--- src/rtl/v1_peak_ctrl.sv ---
// Peak sequencer after the trapezoidal shaper: arms on a threshold crossing, captures amplitude and timestamp
// after a flat-top delay, and buffers one event downstream. Define V1_PEAK_MAX_EN to capture the maximum over the window.
module v1_peak_ctrl #(
  parameter int DW         = 16,
  parameter int TS_WIDTH   = 32,
  parameter int CNT_WIDTH  = 8,
  parameter int STAT_WIDTH = 16
) (
  input  logic                  clk,
  input  logic                  reset,
  input  logic                  enable,
  input  logic [DW-1:0]         filter_data,
  input  logic [DW-1:0]         threshold,
  input  logic [CNT_WIDTH-1:0]  peak_delay,
  input  logic [CNT_WIDTH-1:0]  holdoff,
  output logic                  event_valid,
  input  logic                  event_ready,
  output logic [DW-1:0]         event_amp,
  output logic [TS_WIDTH-1:0]   event_ts,
  output logic                  busy,
  output logic [STAT_WIDTH-1:0] drop_cnt,
  output logic [STAT_WIDTH-1:0] reject_cnt,
  output logic [1:0]            state_dbg
);

  typedef enum logic [1:0] {
    IDLE    = 2'd0,
    RISE    = 2'd1,
    HOLDOFF = 2'd2
  } state_t;

  localparam logic [CNT_WIDTH-1:0] CNT_ONE = CNT_WIDTH'(1);

  state_t                state;
  logic [CNT_WIDTH-1:0]  cnt;
  logic [TS_WIDTH-1:0]   ts_cnt;
  logic [TS_WIDTH-1:0]   ts_latch;
  logic                  above_d;

  logic                  above;
  logic                  crossing;
  logic [CNT_WIDTH-1:0]  d_load;
  logic [CNT_WIDTH-1:0]  h_load;
  logic                  capture;
  logic [DW-1:0]         peak_sample;

  assign above    = $signed(filter_data) > $signed(threshold);
  assign crossing = above && !above_d;
  // A programmed value of zero still means one cycle in RISE / HOLDOFF.
  assign d_load   = (peak_delay == '0) ? CNT_ONE : peak_delay;
  assign h_load   = (holdoff == '0) ? CNT_ONE : holdoff;
  assign capture  = enable && (state == RISE) && above && (cnt == CNT_ONE);

`ifdef V1_PEAK_MAX_EN
  logic [DW-1:0] run_max;
  assign peak_sample = ($signed(filter_data) > $signed(run_max)) ? filter_data : run_max;
`else
  assign peak_sample = filter_data;
`endif

  assign busy      = (state != IDLE);
  assign state_dbg = state;

  // Sequencer FSM, timestamp counter and reject statistics.
  always_ff @(posedge clk or negedge reset) begin
    if (!reset) begin
      state      <= IDLE;
      cnt        <= '0;
      ts_cnt     <= '0;
      ts_latch   <= '0;
      above_d    <= 1'b0;
      reject_cnt <= '0;
`ifdef V1_PEAK_MAX_EN
      run_max    <= '0;
`endif
    end else begin
      ts_cnt  <= ts_cnt + 1'b1;
      above_d <= above;
      if (!enable) begin
        state <= IDLE;
      end else begin
        case (state)
          IDLE: begin
            if (crossing) begin
              state    <= RISE;
              cnt      <= d_load;
              ts_latch <= ts_cnt;
`ifdef V1_PEAK_MAX_EN
              run_max  <= {1'b1, {(DW-1){1'b0}}};
`endif
            end
          end
          RISE: begin
            if (!above) begin
              state <= IDLE;
              if (reject_cnt != '1) reject_cnt <= reject_cnt + 1'b1;
            end else begin
`ifdef V1_PEAK_MAX_EN
              run_max <= peak_sample;
`endif
              if (cnt == CNT_ONE) begin
                state <= HOLDOFF;
                cnt   <= h_load;
              end else begin
                cnt <= cnt - 1'b1;
              end
            end
          end
          HOLDOFF: begin
            if (cnt == CNT_ONE) state <= IDLE;
            else                cnt   <= cnt - 1'b1;
          end
          default: state <= IDLE;
        endcase
      end
    end
  end

  // Output buffer handshake: an event transfers on any posedge where event_valid && event_ready;
  // event_amp/event_ts are stable while event_valid && !event_ready. A capture may refill the
  // buffer in the same edge it is popped; a capture into a full, unpopped buffer is dropped.
  always_ff @(posedge clk or negedge reset) begin
    if (!reset) begin
      event_valid <= 1'b0;
      event_amp   <= '0;
      event_ts    <= '0;
      drop_cnt    <= '0;
    end else if (capture) begin
      if (!event_valid || event_ready) begin
        event_valid <= 1'b1;
        event_amp   <= peak_sample;
        event_ts    <= ts_latch;
      end else if (drop_cnt != '1) begin
        drop_cnt <= drop_cnt + 1'b1;
      end
    end else if (event_valid && event_ready) begin
      event_valid <= 1'b0;
    end
  end

endmodule

--- config.mk ---
export PLATFORM = ihp-sg13g2
export DESIGN_NAME = v1_peak_ctrl
export DESIGN_NICKNAME = d
export VERILOG_FILES = /design/src/rtl/v1_peak_ctrl.sv
export SDC_FILE = /design/constraint.sdc
export NUM_CORES = 1
export LEC_CHECK = 0
export BUFFER_PORTS_ARGS = -buffer_cell sg13g2_buf_2
export CAP_MARGIN = 20
export CORE_MARGIN = 20
export CORE_UTILIZATION = 30
export CTS_CLUSTER_SIZE = 7
export DETAILED_ROUTE_END_ITERATION = 7
export PLACE_DENSITY = 0.46
export SLEW_MARGIN = 25
export SYNTH_ARGS = -nofsm -noshare
export SYNTH_HDL_FRONTEND = slang
export SYNTH_SLANG_ARGS = --single-unit
--- constraint.sdc ---
create_clock -name clk -period 1.5 [get_ports clk]
set_input_delay 0.075 -clock clk [delete_from_list [all_inputs] [get_ports clk]]
set_output_delay 0.075 -clock clk [all_outputs]
set_load 0.1 [all_outputs]
==> flow_metrics.tcl, run 1 <==
set metrics [dict create \
    outcome "complete, but fails checks" \
    failed_checks "max-fanout violations" \
    critical-path-max-stage-delay_ns 0.36 \
    numPortBuffers 135 \
    initial_antenna_violation_count 0 \
    min_period_over_period 0.972 \
    critPathLaunchType "input port" \
    drc_errors 0 \
    cts.sinks 156 \
    design_area_um2 17700 \
    chipWidth_um 250 \
    synthToLayoutAreaGrowth_pct 33.3 \
    root_buffer "sg13g2_buf_8" \
    grt_util_all_layers 0.0575 \
    synth-warning-count 1 \
    fin_worst_hold_slack_ns 0.0241 \
    rsz_0062_raised_after_global_routing "true" \
    post_synth_instance_area_um2 13300 \
    dieHeight_um 250 \
    cpLargestDelayFamily "buffers and inverters" \
    global_route_wire_length_before_repair_um 41400 \
    irDropWorstVdd_mv 7.63 \
    final_layout_size_suffix_gt1_frac 0.275 \
    hold_violations 0 \
    synth.top_cells.by_area "sg13g2_dfrbpq_1, sg13g2_mux2_1, sg13g2_xnor2_1" \
    syn-num-nets 678 \
    vias_in_the_first_global_route 5929 \
    endpoint_kind "flip-flop" \
    drv_fanout 1 \
    maxSlewHeadroom 0.908 \
    num_io_pins 136 \
    max_clock_freq_mhz 686 \
    worst-endpoint-arrival_ns 1.70 \
    hold_path_class "input port to flip-flop" \
    vias 5554 \
    floorplan.initialDensity 0.310 \
    synth_top_area_frac 0.576 \
    critical_path_required_ns 1.74 \
    synth.largest_area_cell "sg13g2_dfrbpq_1" \
    overflow 0 \
    cts_tree "built" \
    crit_top_cell "sg13g2_buf_8" \
    post-layout-total-power_mw 11.6 \
    ys_ff_latch 156 \
    finish.utilization 0.413 \
    final_antenna_diode_count 0 \
    synth_sequential_area_ratio 0.576 \
    detail_route.wl_per_cell_um 28.9 \
    worst-path-max-fanout 8 \
    fillers 2567 \
    register_area_um2 7680 \
    layout_setup_ws_ns 0.0415 \
    detail_route.wirelength_um 27500 \
    antenna_violating_nets_post_route 0 \
    cp_slowest_cell "sg13g2_dlygate4sd3_1" \
    final-setup-viol-count 0 \
    powerDensity_nw_per_um2 658 \
    clk_path_buf_depth 3 \
    drtIter0Drc 222 \
    multiInputGateArea_um2 5250 \
    crit_path_kind "input port to flip-flop" \
    post-dp-hpwl_um 21300 \
    cell_breakdown_of_the_critical_path "dlygate4sd3_1 > buf_2 > nor2b_1 > nor4_1 > and4_1 > nor3_2 > o21ai_1 > buf_4 > buf_8 > buf_8 > buf_8 > nand4_1 > xnor2_1" \
    post_layout_nonfiller_instances 952 \
    post-place-cells 853 \
    grt_max_degree 17 \
    cts-buffers-inserted 49 \
    cts.clk_slew.worst_paths_ns 0.03 \
    design.final.nets 998 \
    totalNegativeSetupSlack_ns 0 \
    taps 0 \
    gp_congestion 0.487 \
    placement_rows 54 \
    cts.htree.levels 5 \
    clk-insertion-delay-late_ns 0.37 \
    tightest_slew_ns 0.232 \
    primary_ff_master_synth "sg13g2_dfrbpq_1" \
    worstPathBufferInverterCount 6 \
    drt-pass1-iter-count 4 \
    power.static_leakage_nw 1700 \
    viasPerCell 5.83 \
    post_synthesis_average_cell_area_um2 21.2 \
    final_period_demand_of_the_worst_path_ns 1.46 \
    finalClockSkew_ns 0.0144 \
    coreArea_um2 42800 \
    post_dp_cell_area_um2 15400 \
    netlist-cell-type-count 33 \
    design.die.area_um2 62600 \
    dp_worst_setup_slack_ns -0.159 \
    netlist_instances 626 \
    timing.max_cap.violations 0 \
    slew_viol_final 0 \
]
==> layout make-up <==
class | instances | share of cell area
flip-flops and latches | 156 | 0.434
multi-input cells | 419 | 0.297
repair buffers | 300 | 0.175
clock buffers | 53 | 0.0867
inverters | 20 | 0.00616
clock inverters | 4 | 0.00123
==> Yosys cell counts (7+ instances only) <==
cell             number
sg13g2_dfrbpq_1     156
sg13g2_mux2_1        91
sg13g2_xnor2_1       41
sg13g2_nand3_1       36
sg13g2_xor2_1        31
sg13g2_a21oi_1       28
sg13g2_nand2_1       28
sg13g2_nand4_1       23
sg13g2_inv_1         20
sg13g2_nor2_1        20
sg13g2_nor2b_1       19
sg13g2_and2_1        15
sg13g2_buf_1         15
sg13g2_nor3_1        14
sg13g2_nor4_1        11
sg13g2_nand2b_1      10
sg13g2_o21ai_1       10
sg13g2_buf_2          8
sg13g2_a21o_1         7
sg13g2_and4_1         7
==> worst min-delay path, stage by stage <==
cell and delay [ns]:
sg13g2_buf_2 0.06, sg13g2_a21o_1 0.10, sg13g2_mux2_1 0.09
==> sequential cells by signal (all words and copies together), names as in the netlist <==
| name | cells |
|---|---|
| ts_cnt | 32 |
| event_ts | 32 |
| cnt | 8 |
| event_amp | 16 |
| event_valid | 1 |
| above_d | 1 |
| drop_cnt | 16 |
| reject_cnt | 16 |
| ts_latch | 32 |
| state_dbg | 2 |
==> what timing repair did <==
item | CTS | global route
setup endpoints to repair | 2 | 103
resized for setup | 1 | 25
setup buffers | 0 | 23
hold buffers | 19 | 1
pin swaps | 0 | 20
hold endpoints to repair | 22 | 1
==> metal layers <==
metal	global-route usage	up-vias	wire [um]
Metal5	0	-	0
Metal4	0.000489	0	340
Metal3	0.0940	42	12000
Metal2	0.140	2549	15100
Metal1	-	2963	-
==> cells in the final DEF (no fill, tap or decap), drive strengths merged <==
cell         Yosys  routed
nor2            20      20
and4             8       8
buf             31     333
or4              2       2
nor3            16      16
or2              6       6
nand3b           2       2
inv             20      24
nand3           36      36
a21o             7       7
dlygate4sd3      0      19
a21oi           31      31
dfrbpq         156     156
xnor2           41      41
or3              1       1
xor2            31      31
nand2           28      28
a221oi           3       3
and3             6       6
nand2b          10      10
and2            15      15
o21ai           10      10
nor4            11      11
dlygate4sd2      0       1
a22oi            1       1
nor2b           19      19
mux2            92      92
nand4           23      23
==> kinds of logic (layout without fill, tap and decap cells) <==
group | Yosys count | in the layout | synth area share
and+or+nand+nor | 203 | 203 | 0.145
DFF | 156 | 156 | 0.576
muxes | 92 | 92 | 0.126
xor gates and xnor gates | 72 | 72 | 0.0788
AOI/OAI and AO/OA | 52 | 52 | 0.0401
buffers and inverters | 51 | 377 | 0.0341
==> power breakdown <==
group	switching (mW)	internal, mW
logic	0.587	0.448
registers	0.0914	5.90
clock network	1.40	3.20
==> final timing paths <==
path	start	endpoint	slack (ns)	depth (start not counted)
min	holdoff[2]	cnt[2]	0.02	3
max	filter_data[8]	reject_cnt[6]	0.04	13
min reg2reg	ts_cnt[31]	ts_cnt[31]	0.27	1
max reg2reg	ts_cnt[3]	ts_cnt[30]	0.06	8
min in group asynchronous	reset	ts_cnt[26]	0.32	2
max in group asynchronous	reset	cnt[6]	0.64	4
No activity file was read; power rests on OpenSTA's default activity.
==> inputs of run 2 (changes only) <==
- CELL_PAD_IN_SITES_DETAIL_PLACEMENT: default -> 0
- CELL_PAD_IN_SITES_GLOBAL_PLACEMENT: default -> 1
- PLACE_DENSITY: 0.46 -> 0.52
- clock period: 1.5 -> 1.6 ns (I/O delays scaled with it)
==> run 2 against run 1 <==
  * The flow still finishes with violations (max-fanout violations)
  * Non-clock buffer count shrank 27
  * Die area is the same
  * Design area shrank 2.3%
  * Via count shrank 1.3%
  * Clock power shrank 5.4%
  * First-iteration DRC count shrank 15%
  * Clock skew shrank 0.0078 ns
  * Total power shrank 6.3%
  * Combinational power shrank 14%
  * Critical path type unchanged
  * Largest cell class unchanged
  * Highest routed layer unchanged
==> flow_metrics.tcl, run 2 (synthesis gave the netlist of run 1 again) <==
set metrics [dict create \
    fin_worst_hold_slack_ns 0.0265 \
    cts.clk_slew.worst_paths_ns 0.03 \
    dp_worst_setup_slack_ns -0.117 \
    hold_path_startpoint "holdoff[3]" \
    final-setup-viol-count 0 \
    cts.htree.levels 5 \
    switching_power_mw 1.98 \
    maxSlewHeadroom 0.878 \
    post-place-cells 837 \
    post_layout_nonfiller_instances 926 \
    max_clock_freq_mhz 653 \
    cts-buffers-inserted 49 \
    worstHoldEndpoint "cnt[3]" \
    grt_util_all_layers 0.0597 \
    totalNegativeSetupSlack_ns 0 \
    r2r-end "ts_cnt[30]" \
    setup.reg_to_reg.worst_slack_ns 0.08 \
    hold_violations 0 \
    global_route_wire_length_before_repair_um 42600 \
    power.static_leakage_nw 1710 \
    reg2reg_start "ts_cnt[1]" \
    grt_max_degree 17 \
    initial_antenna_violation_count 0 \
    failed_checks "max-fanout violations" \
    final_antenna_diode_count 0 \
    layout_setup_ws_ns 0.0680 \
    synthToLayoutAreaGrowth_pct 30.3 \
    outcome "complete, but fails checks" \
    worstRegToRegCells 9 \
    clk_path_buf_depth 3 \
    taps 0 \
    design.final.nets 971 \
    cts_tree "built" \
    pwr-share-comb 0.082 \
    critPathLaunchType "input port" \
    worst_hold_path.num_cells 3 \
    final_period_demand_of_the_worst_path_ns 1.53 \
    top_regs "event_ts (32), ts_cnt (32), ts_latch (32)" \
    drc_errors 0 \
    vias_in_the_first_global_route 5945 \
    fillers 2613 \
    portion_of_total_power_attributed_to_sequential_cells 0.519 \
    finalClockSkew_ns 0.00663 \
    chipWidth_um 250 \
    finish.utilization 0.404 \
    drt-pass1-iter-count 4 \
    final_layout_size_suffix_gt1_frac 0.272 \
    floorplan.initialDensity 0.310 \
    viasPerCell 5.92 \
    rsz_0062_raised_after_global_routing "true" \
    gp_congestion 0.505 \
    drv_fanout 1 \
    endpoint_kind "flip-flop" \
    netSwitchingFraction 0.181 \
    post-dp-hpwl_um 21900 \
    clk-insertion-delay-late_ns 0.37 \
    most_used_cells_in_the_layout_excluding_fill_and_tap_cells "sg13g2_buf_2, sg13g2_dfrbpq_1, sg13g2_buf_1" \
    hold_path_class "input port to flip-flop" \
    detail_route.wl_per_cell_um 30.8 \
    crit_path_kind "input port to flip-flop" \
    overflow 0 \
    numPortBuffers 135 \
    dieHeight_um 250 \
    worst-endpoint-arrival_ns 1.78 \
    worst-path-max-fanout 7 \
    min_period_over_period 0.957 \
    timing.max_cap.violations 0 \
    powerDensity_nw_per_um2 631 \
    slew_viol_final 0 \
    num_io_pins 136 \
    antenna_violating_nets_post_route 0 \
    critical_path_required_ns 1.85 \
    irDropWorstVdd_mv 11.5 \
    tightest_slew_ns 0.306 \
    root_buffer "sg13g2_buf_8" \
    coreArea_um2 42800 \
    detail_route.wirelength_um 28500 \
    design.die.area_um2 62600 \
    clock_power_share 0.399 \
    vias 5484 \
    placement_rows 54 \
    drtIter0Drc 189 \
    internal-power_mw 8.92 \
    final_common_cell "sg13g2_buf_2" \
    cts.sinks 156 \
]
[run 2: cell type report]
class                           count  area (um^2)  area share
Clock buffer                       54         1540      0.0892
Clock inverter                      4         21.8     0.00126
Inverter                           20          109     0.00630
Multi-Input combinational cell    419         5250       0.304
Sequential cell                   156         7670       0.444
Timing Repair Buffer              273         2690       0.156
[run 2: routing by layer]
layer | GRT usage | part of all wire | up-vias | wire length, um
Metal1 | - | - | 2907 | -
Metal2 | 0.144 | 0.53 | 2530 | 15200
Metal3 | 0.0992 | 0.46 | 47 | 13000
Metal4 | 0 | 0.0094 | 0 | 269
Metal5 | 0 | 0 | - | 0
[run 2: how the worst max path moves through the flow]
stage	start	to	slack [ns]	depth (start not counted)
floorplan	ts_cnt[0]	ts_cnt[31]	0.02	11
global placement	threshold[3]	event_amp[3]	-0.09	10
detailed placement	threshold[3]	event_ts[14]	-0.12	10
CTS	cnt[3]	event_ts[14]	0.02	8
global route	ts_cnt[1]	ts_cnt[31]	-0.02	8
finish	filter_data[8]	reject_cnt[11]	0.07	13
[run 2: power by group through the flow]
stage | Combinational (mW) | Clock, mW | Sequential, mW
6_report | 0.893 | 4.35 | 5.65
5_1_grt | 0.968 | 4.61 | 5.66
4_1_cts | 0.892 | 4.44 | 5.64
3_5_place_dp | 0.858 | 0 | 5.69
3_3_place_gp | 0.852 | 0 | 5.69
2_1_floorplan | 0.382 | 0 | 5.84
[run 2: critical path, stage by stage]
cell and delay [ns]:
sg13g2_dlygate4sd3_1 0.36, sg13g2_buf_2 0.09, sg13g2_buf_2 0.08, sg13g2_nor2b_1 0.08, sg13g2_nor4_2 0.13, sg13g2_and4_1 0.22
sg13g2_nor3_2 0.05, sg13g2_o21ai_1 0.12, sg13g2_buf_8 0.16, sg13g2_buf_1 0.08, sg13g2_buf_2 0.09, sg13g2_nand4_1 0.12
sg13g2_xnor2_1 0.11
[run 2: metrics by stage]
stage / power, mW / area (um^2)
5_1_grt: 11.2 / 17300
4_1_cts: 11.0 / 17100
3_5_place_dp: 6.55 / 15200
6_report: 10.9 / 17300
3_3_place_gp: 6.54 / 15200
2_1_floorplan: 6.22 / 13300
[run 2: timing repair]
action / in CTS / in global routing
pin swaps: 0 / 17
gates resized for setup: 1 / 18
setup endpoints to repair: 4 / 110
endpoints found under the hold margin: 19 / 0
hold buffers: 19 / 0
setup buffers: 0 / 12
==> inputs of run 3 (changes only) <==
- clock period: 1.6 -> 1.5 ns (I/O delays scaled with it)
==> run 3 against run 2 <==
  * The run still ends with max-fanout violations unresolved
  * Register-to-register slack got worse by 0.02 ns
  * Clock power grew 6.4%
  * First-iteration DRC count is 16% higher
  * Total power increased by 6.8%
  * Sequential share of layout area fell by 0.44 points
  * Clock skew grew 0.011 ns
  * Core utilization up 0.46 points
  * Flip-flop and latch count unchanged
  * Non-clock buffer count up 28
  * Count of clock-buffer cells in the layout is 2 lower
  * Largest cell class unchanged
==> flow_metrics.tcl, run 3 (synthesis gave the netlist of run 1 again) <==
set metrics [dict create \
    placement_rows 54 \
    most_used_cells_in_the_layout_excluding_fill_and_tap_cells "sg13g2_buf_2, sg13g2_dfrbpq_1, sg13g2_buf_1" \
    layout_setup_ws_ns 0.0632 \
    final_period_demand_of_the_worst_path_ns 1.44 \
    post_dp_cell_area_um2 15500 \
    max_clock_freq_mhz 696 \
    cts.sinks 156 \
    taps 0 \
    vias_in_the_first_global_route 6085 \
    endpoint_kind "flip-flop" \
    post_layout_nonfiller_instances 952 \
    cpLargestDelayFamily "simple AND/OR/NAND/NOR gates" \
    hold_path_class "input port to flip-flop" \
    final-setup-viol-count 0 \
    final_common_cell "sg13g2_buf_2" \
    gr-usage-metal3 0.101 \
    overflow 0 \
    detail_route.wl_per_cell_um 29.8 \
    worst-path-max-fanout 3 \
    final_antenna_diode_count 0 \
    dp_worst_setup_slack_ns -0.217 \
    viasPerCell 5.79 \
    floorplan.initialDensity 0.310 \
    finalClockSkew_ns 0.0174 \
    drt-pass1-iter-count 4 \
    critPathLaunchType "flip-flop" \
    grt_util_all_layers 0.0605 \
    grt_max_degree 17 \
    crit_path_kind "flip-flop to flip-flop" \
    final_layout_size_suffix_gt1_frac 0.270 \
    rsz_0062_raised_after_global_routing "true" \
    cell_breakdown_of_the_critical_path "and4_1 > nand4_1 > or2_1 > nor3_2 > and3_2 > nand4_1 > xnor2_1" \
    power.static_leakage_nw 1710 \
    cts_tree "built" \
    gr-usage-metal4 0 \
    outcome "complete, but fails checks" \
    gp_congestion 0.501 \
    powerDensity_nw_per_um2 666 \
    num_io_pins 136 \
    design.final.nets 999 \
    fin_worst_hold_slack_ns 0.0188 \
    drc_errors 0 \
    multiInputGateArea_um2 5220 \
    cts.htree.levels 5 \
    root_buffer "sg13g2_buf_8" \
    hold_violations 0 \
    worst_hold_path.num_cells 3 \
    metal4RoutedLength_um 220 \
    failed_checks "max-fanout violations" \
    fillers 2588 \
    crit_top_cell "sg13g2_nand4_1" \
    critical-path-max-stage-delay_ns 0.22 \
    worstRegToRegCells 7 \
    coreArea_um2 42800 \
    min_period_over_period 0.958 \
    grtUsagemetal2 0.146 \
    detail_route.wirelength_um 28400 \
    post-place-cells 871 \
    cts.clk_slew.worst_paths_ns 0.03 \
    cts-buffers-inserted 49 \
    global_route_wire_length_before_repair_um 43300 \
    antenna_violating_nets_post_route 0 \
    design_area_um2 17500 \
    dieHeight_um 250 \
    slew_viol_final 0 \
    worst-endpoint-arrival_ns 1.69 \
    wl_metal2_um 15300 \
    initial_antenna_violation_count 0 \
    route.metal3.wl_um 12900 \
    maxSlewHeadroom 0.904 \
    clk-insertion-delay-late_ns 0.37 \
    synthToLayoutAreaGrowth_pct 31.8 \
    drtIter0Drc 220 \
    top_regs "event_ts (32), ts_cnt (32), ts_latch (32)" \
    post-dp-hpwl_um 22200 \
    busiest_layer "Metal2" \
    drv_fanout 1 \
    irDropWorstVdd_mv 40.8 \
    worstPathBufferInverterCount 0 \
    vias 5513 \
    tightest_slew_ns 0.240 \
    cp_slowest_cell "sg13g2_and3_2" \
    cp.depth 7 \
    numPortBuffers 135 \
    chipWidth_um 250 \
    clk_path_buf_depth 3 \
    design.die.area_um2 62600 \
    critical_path_required_ns 1.76 \
    timing.max_cap.violations 0 \
    register_area_um2 7680 \
]
-- run 3: final cells by class --
| type | count | share of cell area |
|---|---|---|
| Sequential cell | 156 | 0.439 |
| Multi-Input combinational cell | 419 | 0.299 |
| Timing Repair Buffer | 301 | 0.167 |
| Clock buffer | 52 | 0.0873 |
| Inverter | 20 | 0.00623 |
| Clock inverter | 4 | 0.00125 |
-- run 3: path summary, 6_finish.rpt --
kind                                   from             to  slack (ns)
worst max-delay path              ts_cnt[1]     ts_cnt[31]        0.06
worst min-delay path                 enable   state_dbg[1]        0.02
worst max register to register    ts_cnt[1]     ts_cnt[31]        0.06
worst min register to register  drop_cnt[7]    drop_cnt[7]        0.28
max in group asynchronous             reset  event_amp[14]        0.65
min in group asynchronous             reset   event_ts[29]        0.35
-- run 3: power breakdown --
| group | switching (mW) | internal, mW |
|---|---|---|
| Sequential | 0.0957 | 5.90 |
| Clock | 1.43 | 3.19 |
| Combinational | 0.579 | 0.439 |
| Total | 2.11 | 9.53 |
-- run 3: timing repair --
action / 4_1_cts / 5_1_grt
hold buffers: 18 / 2
setup buffers: 2 / 3
pin swaps: 1 / 5
hold endpoints to repair: 19 / 2
gates resized for setup: 2 / 14
endpoints found under the setup margin: 18 / 46
-- run 3: tightest hold or removal path, cell delays in order --
cell and delay (ns):
sg13g2_buf_2 0.10, sg13g2_inv_1 0.11, sg13g2_a21oi_1 0.05
-- run 3: routing by layer --
layer   vias up  part of all wire
Metal1     2962                 -
Metal2     2514              0.54
Metal3       37              0.45
Metal4        0            0.0077
Metal5        -                 0
-- run 3: stage by stage --
stage                     TNS (ns)  utilization  power (mW)
after CTS                        0        0.405        11.7
after global placement      -12.91        0.362        7.04
after floorplan             -0.153            -        6.64
after global routing       -0.0638        0.408        12.0
final                            0        0.408        11.6
after detailed placement    -17.58        0.362        7.04
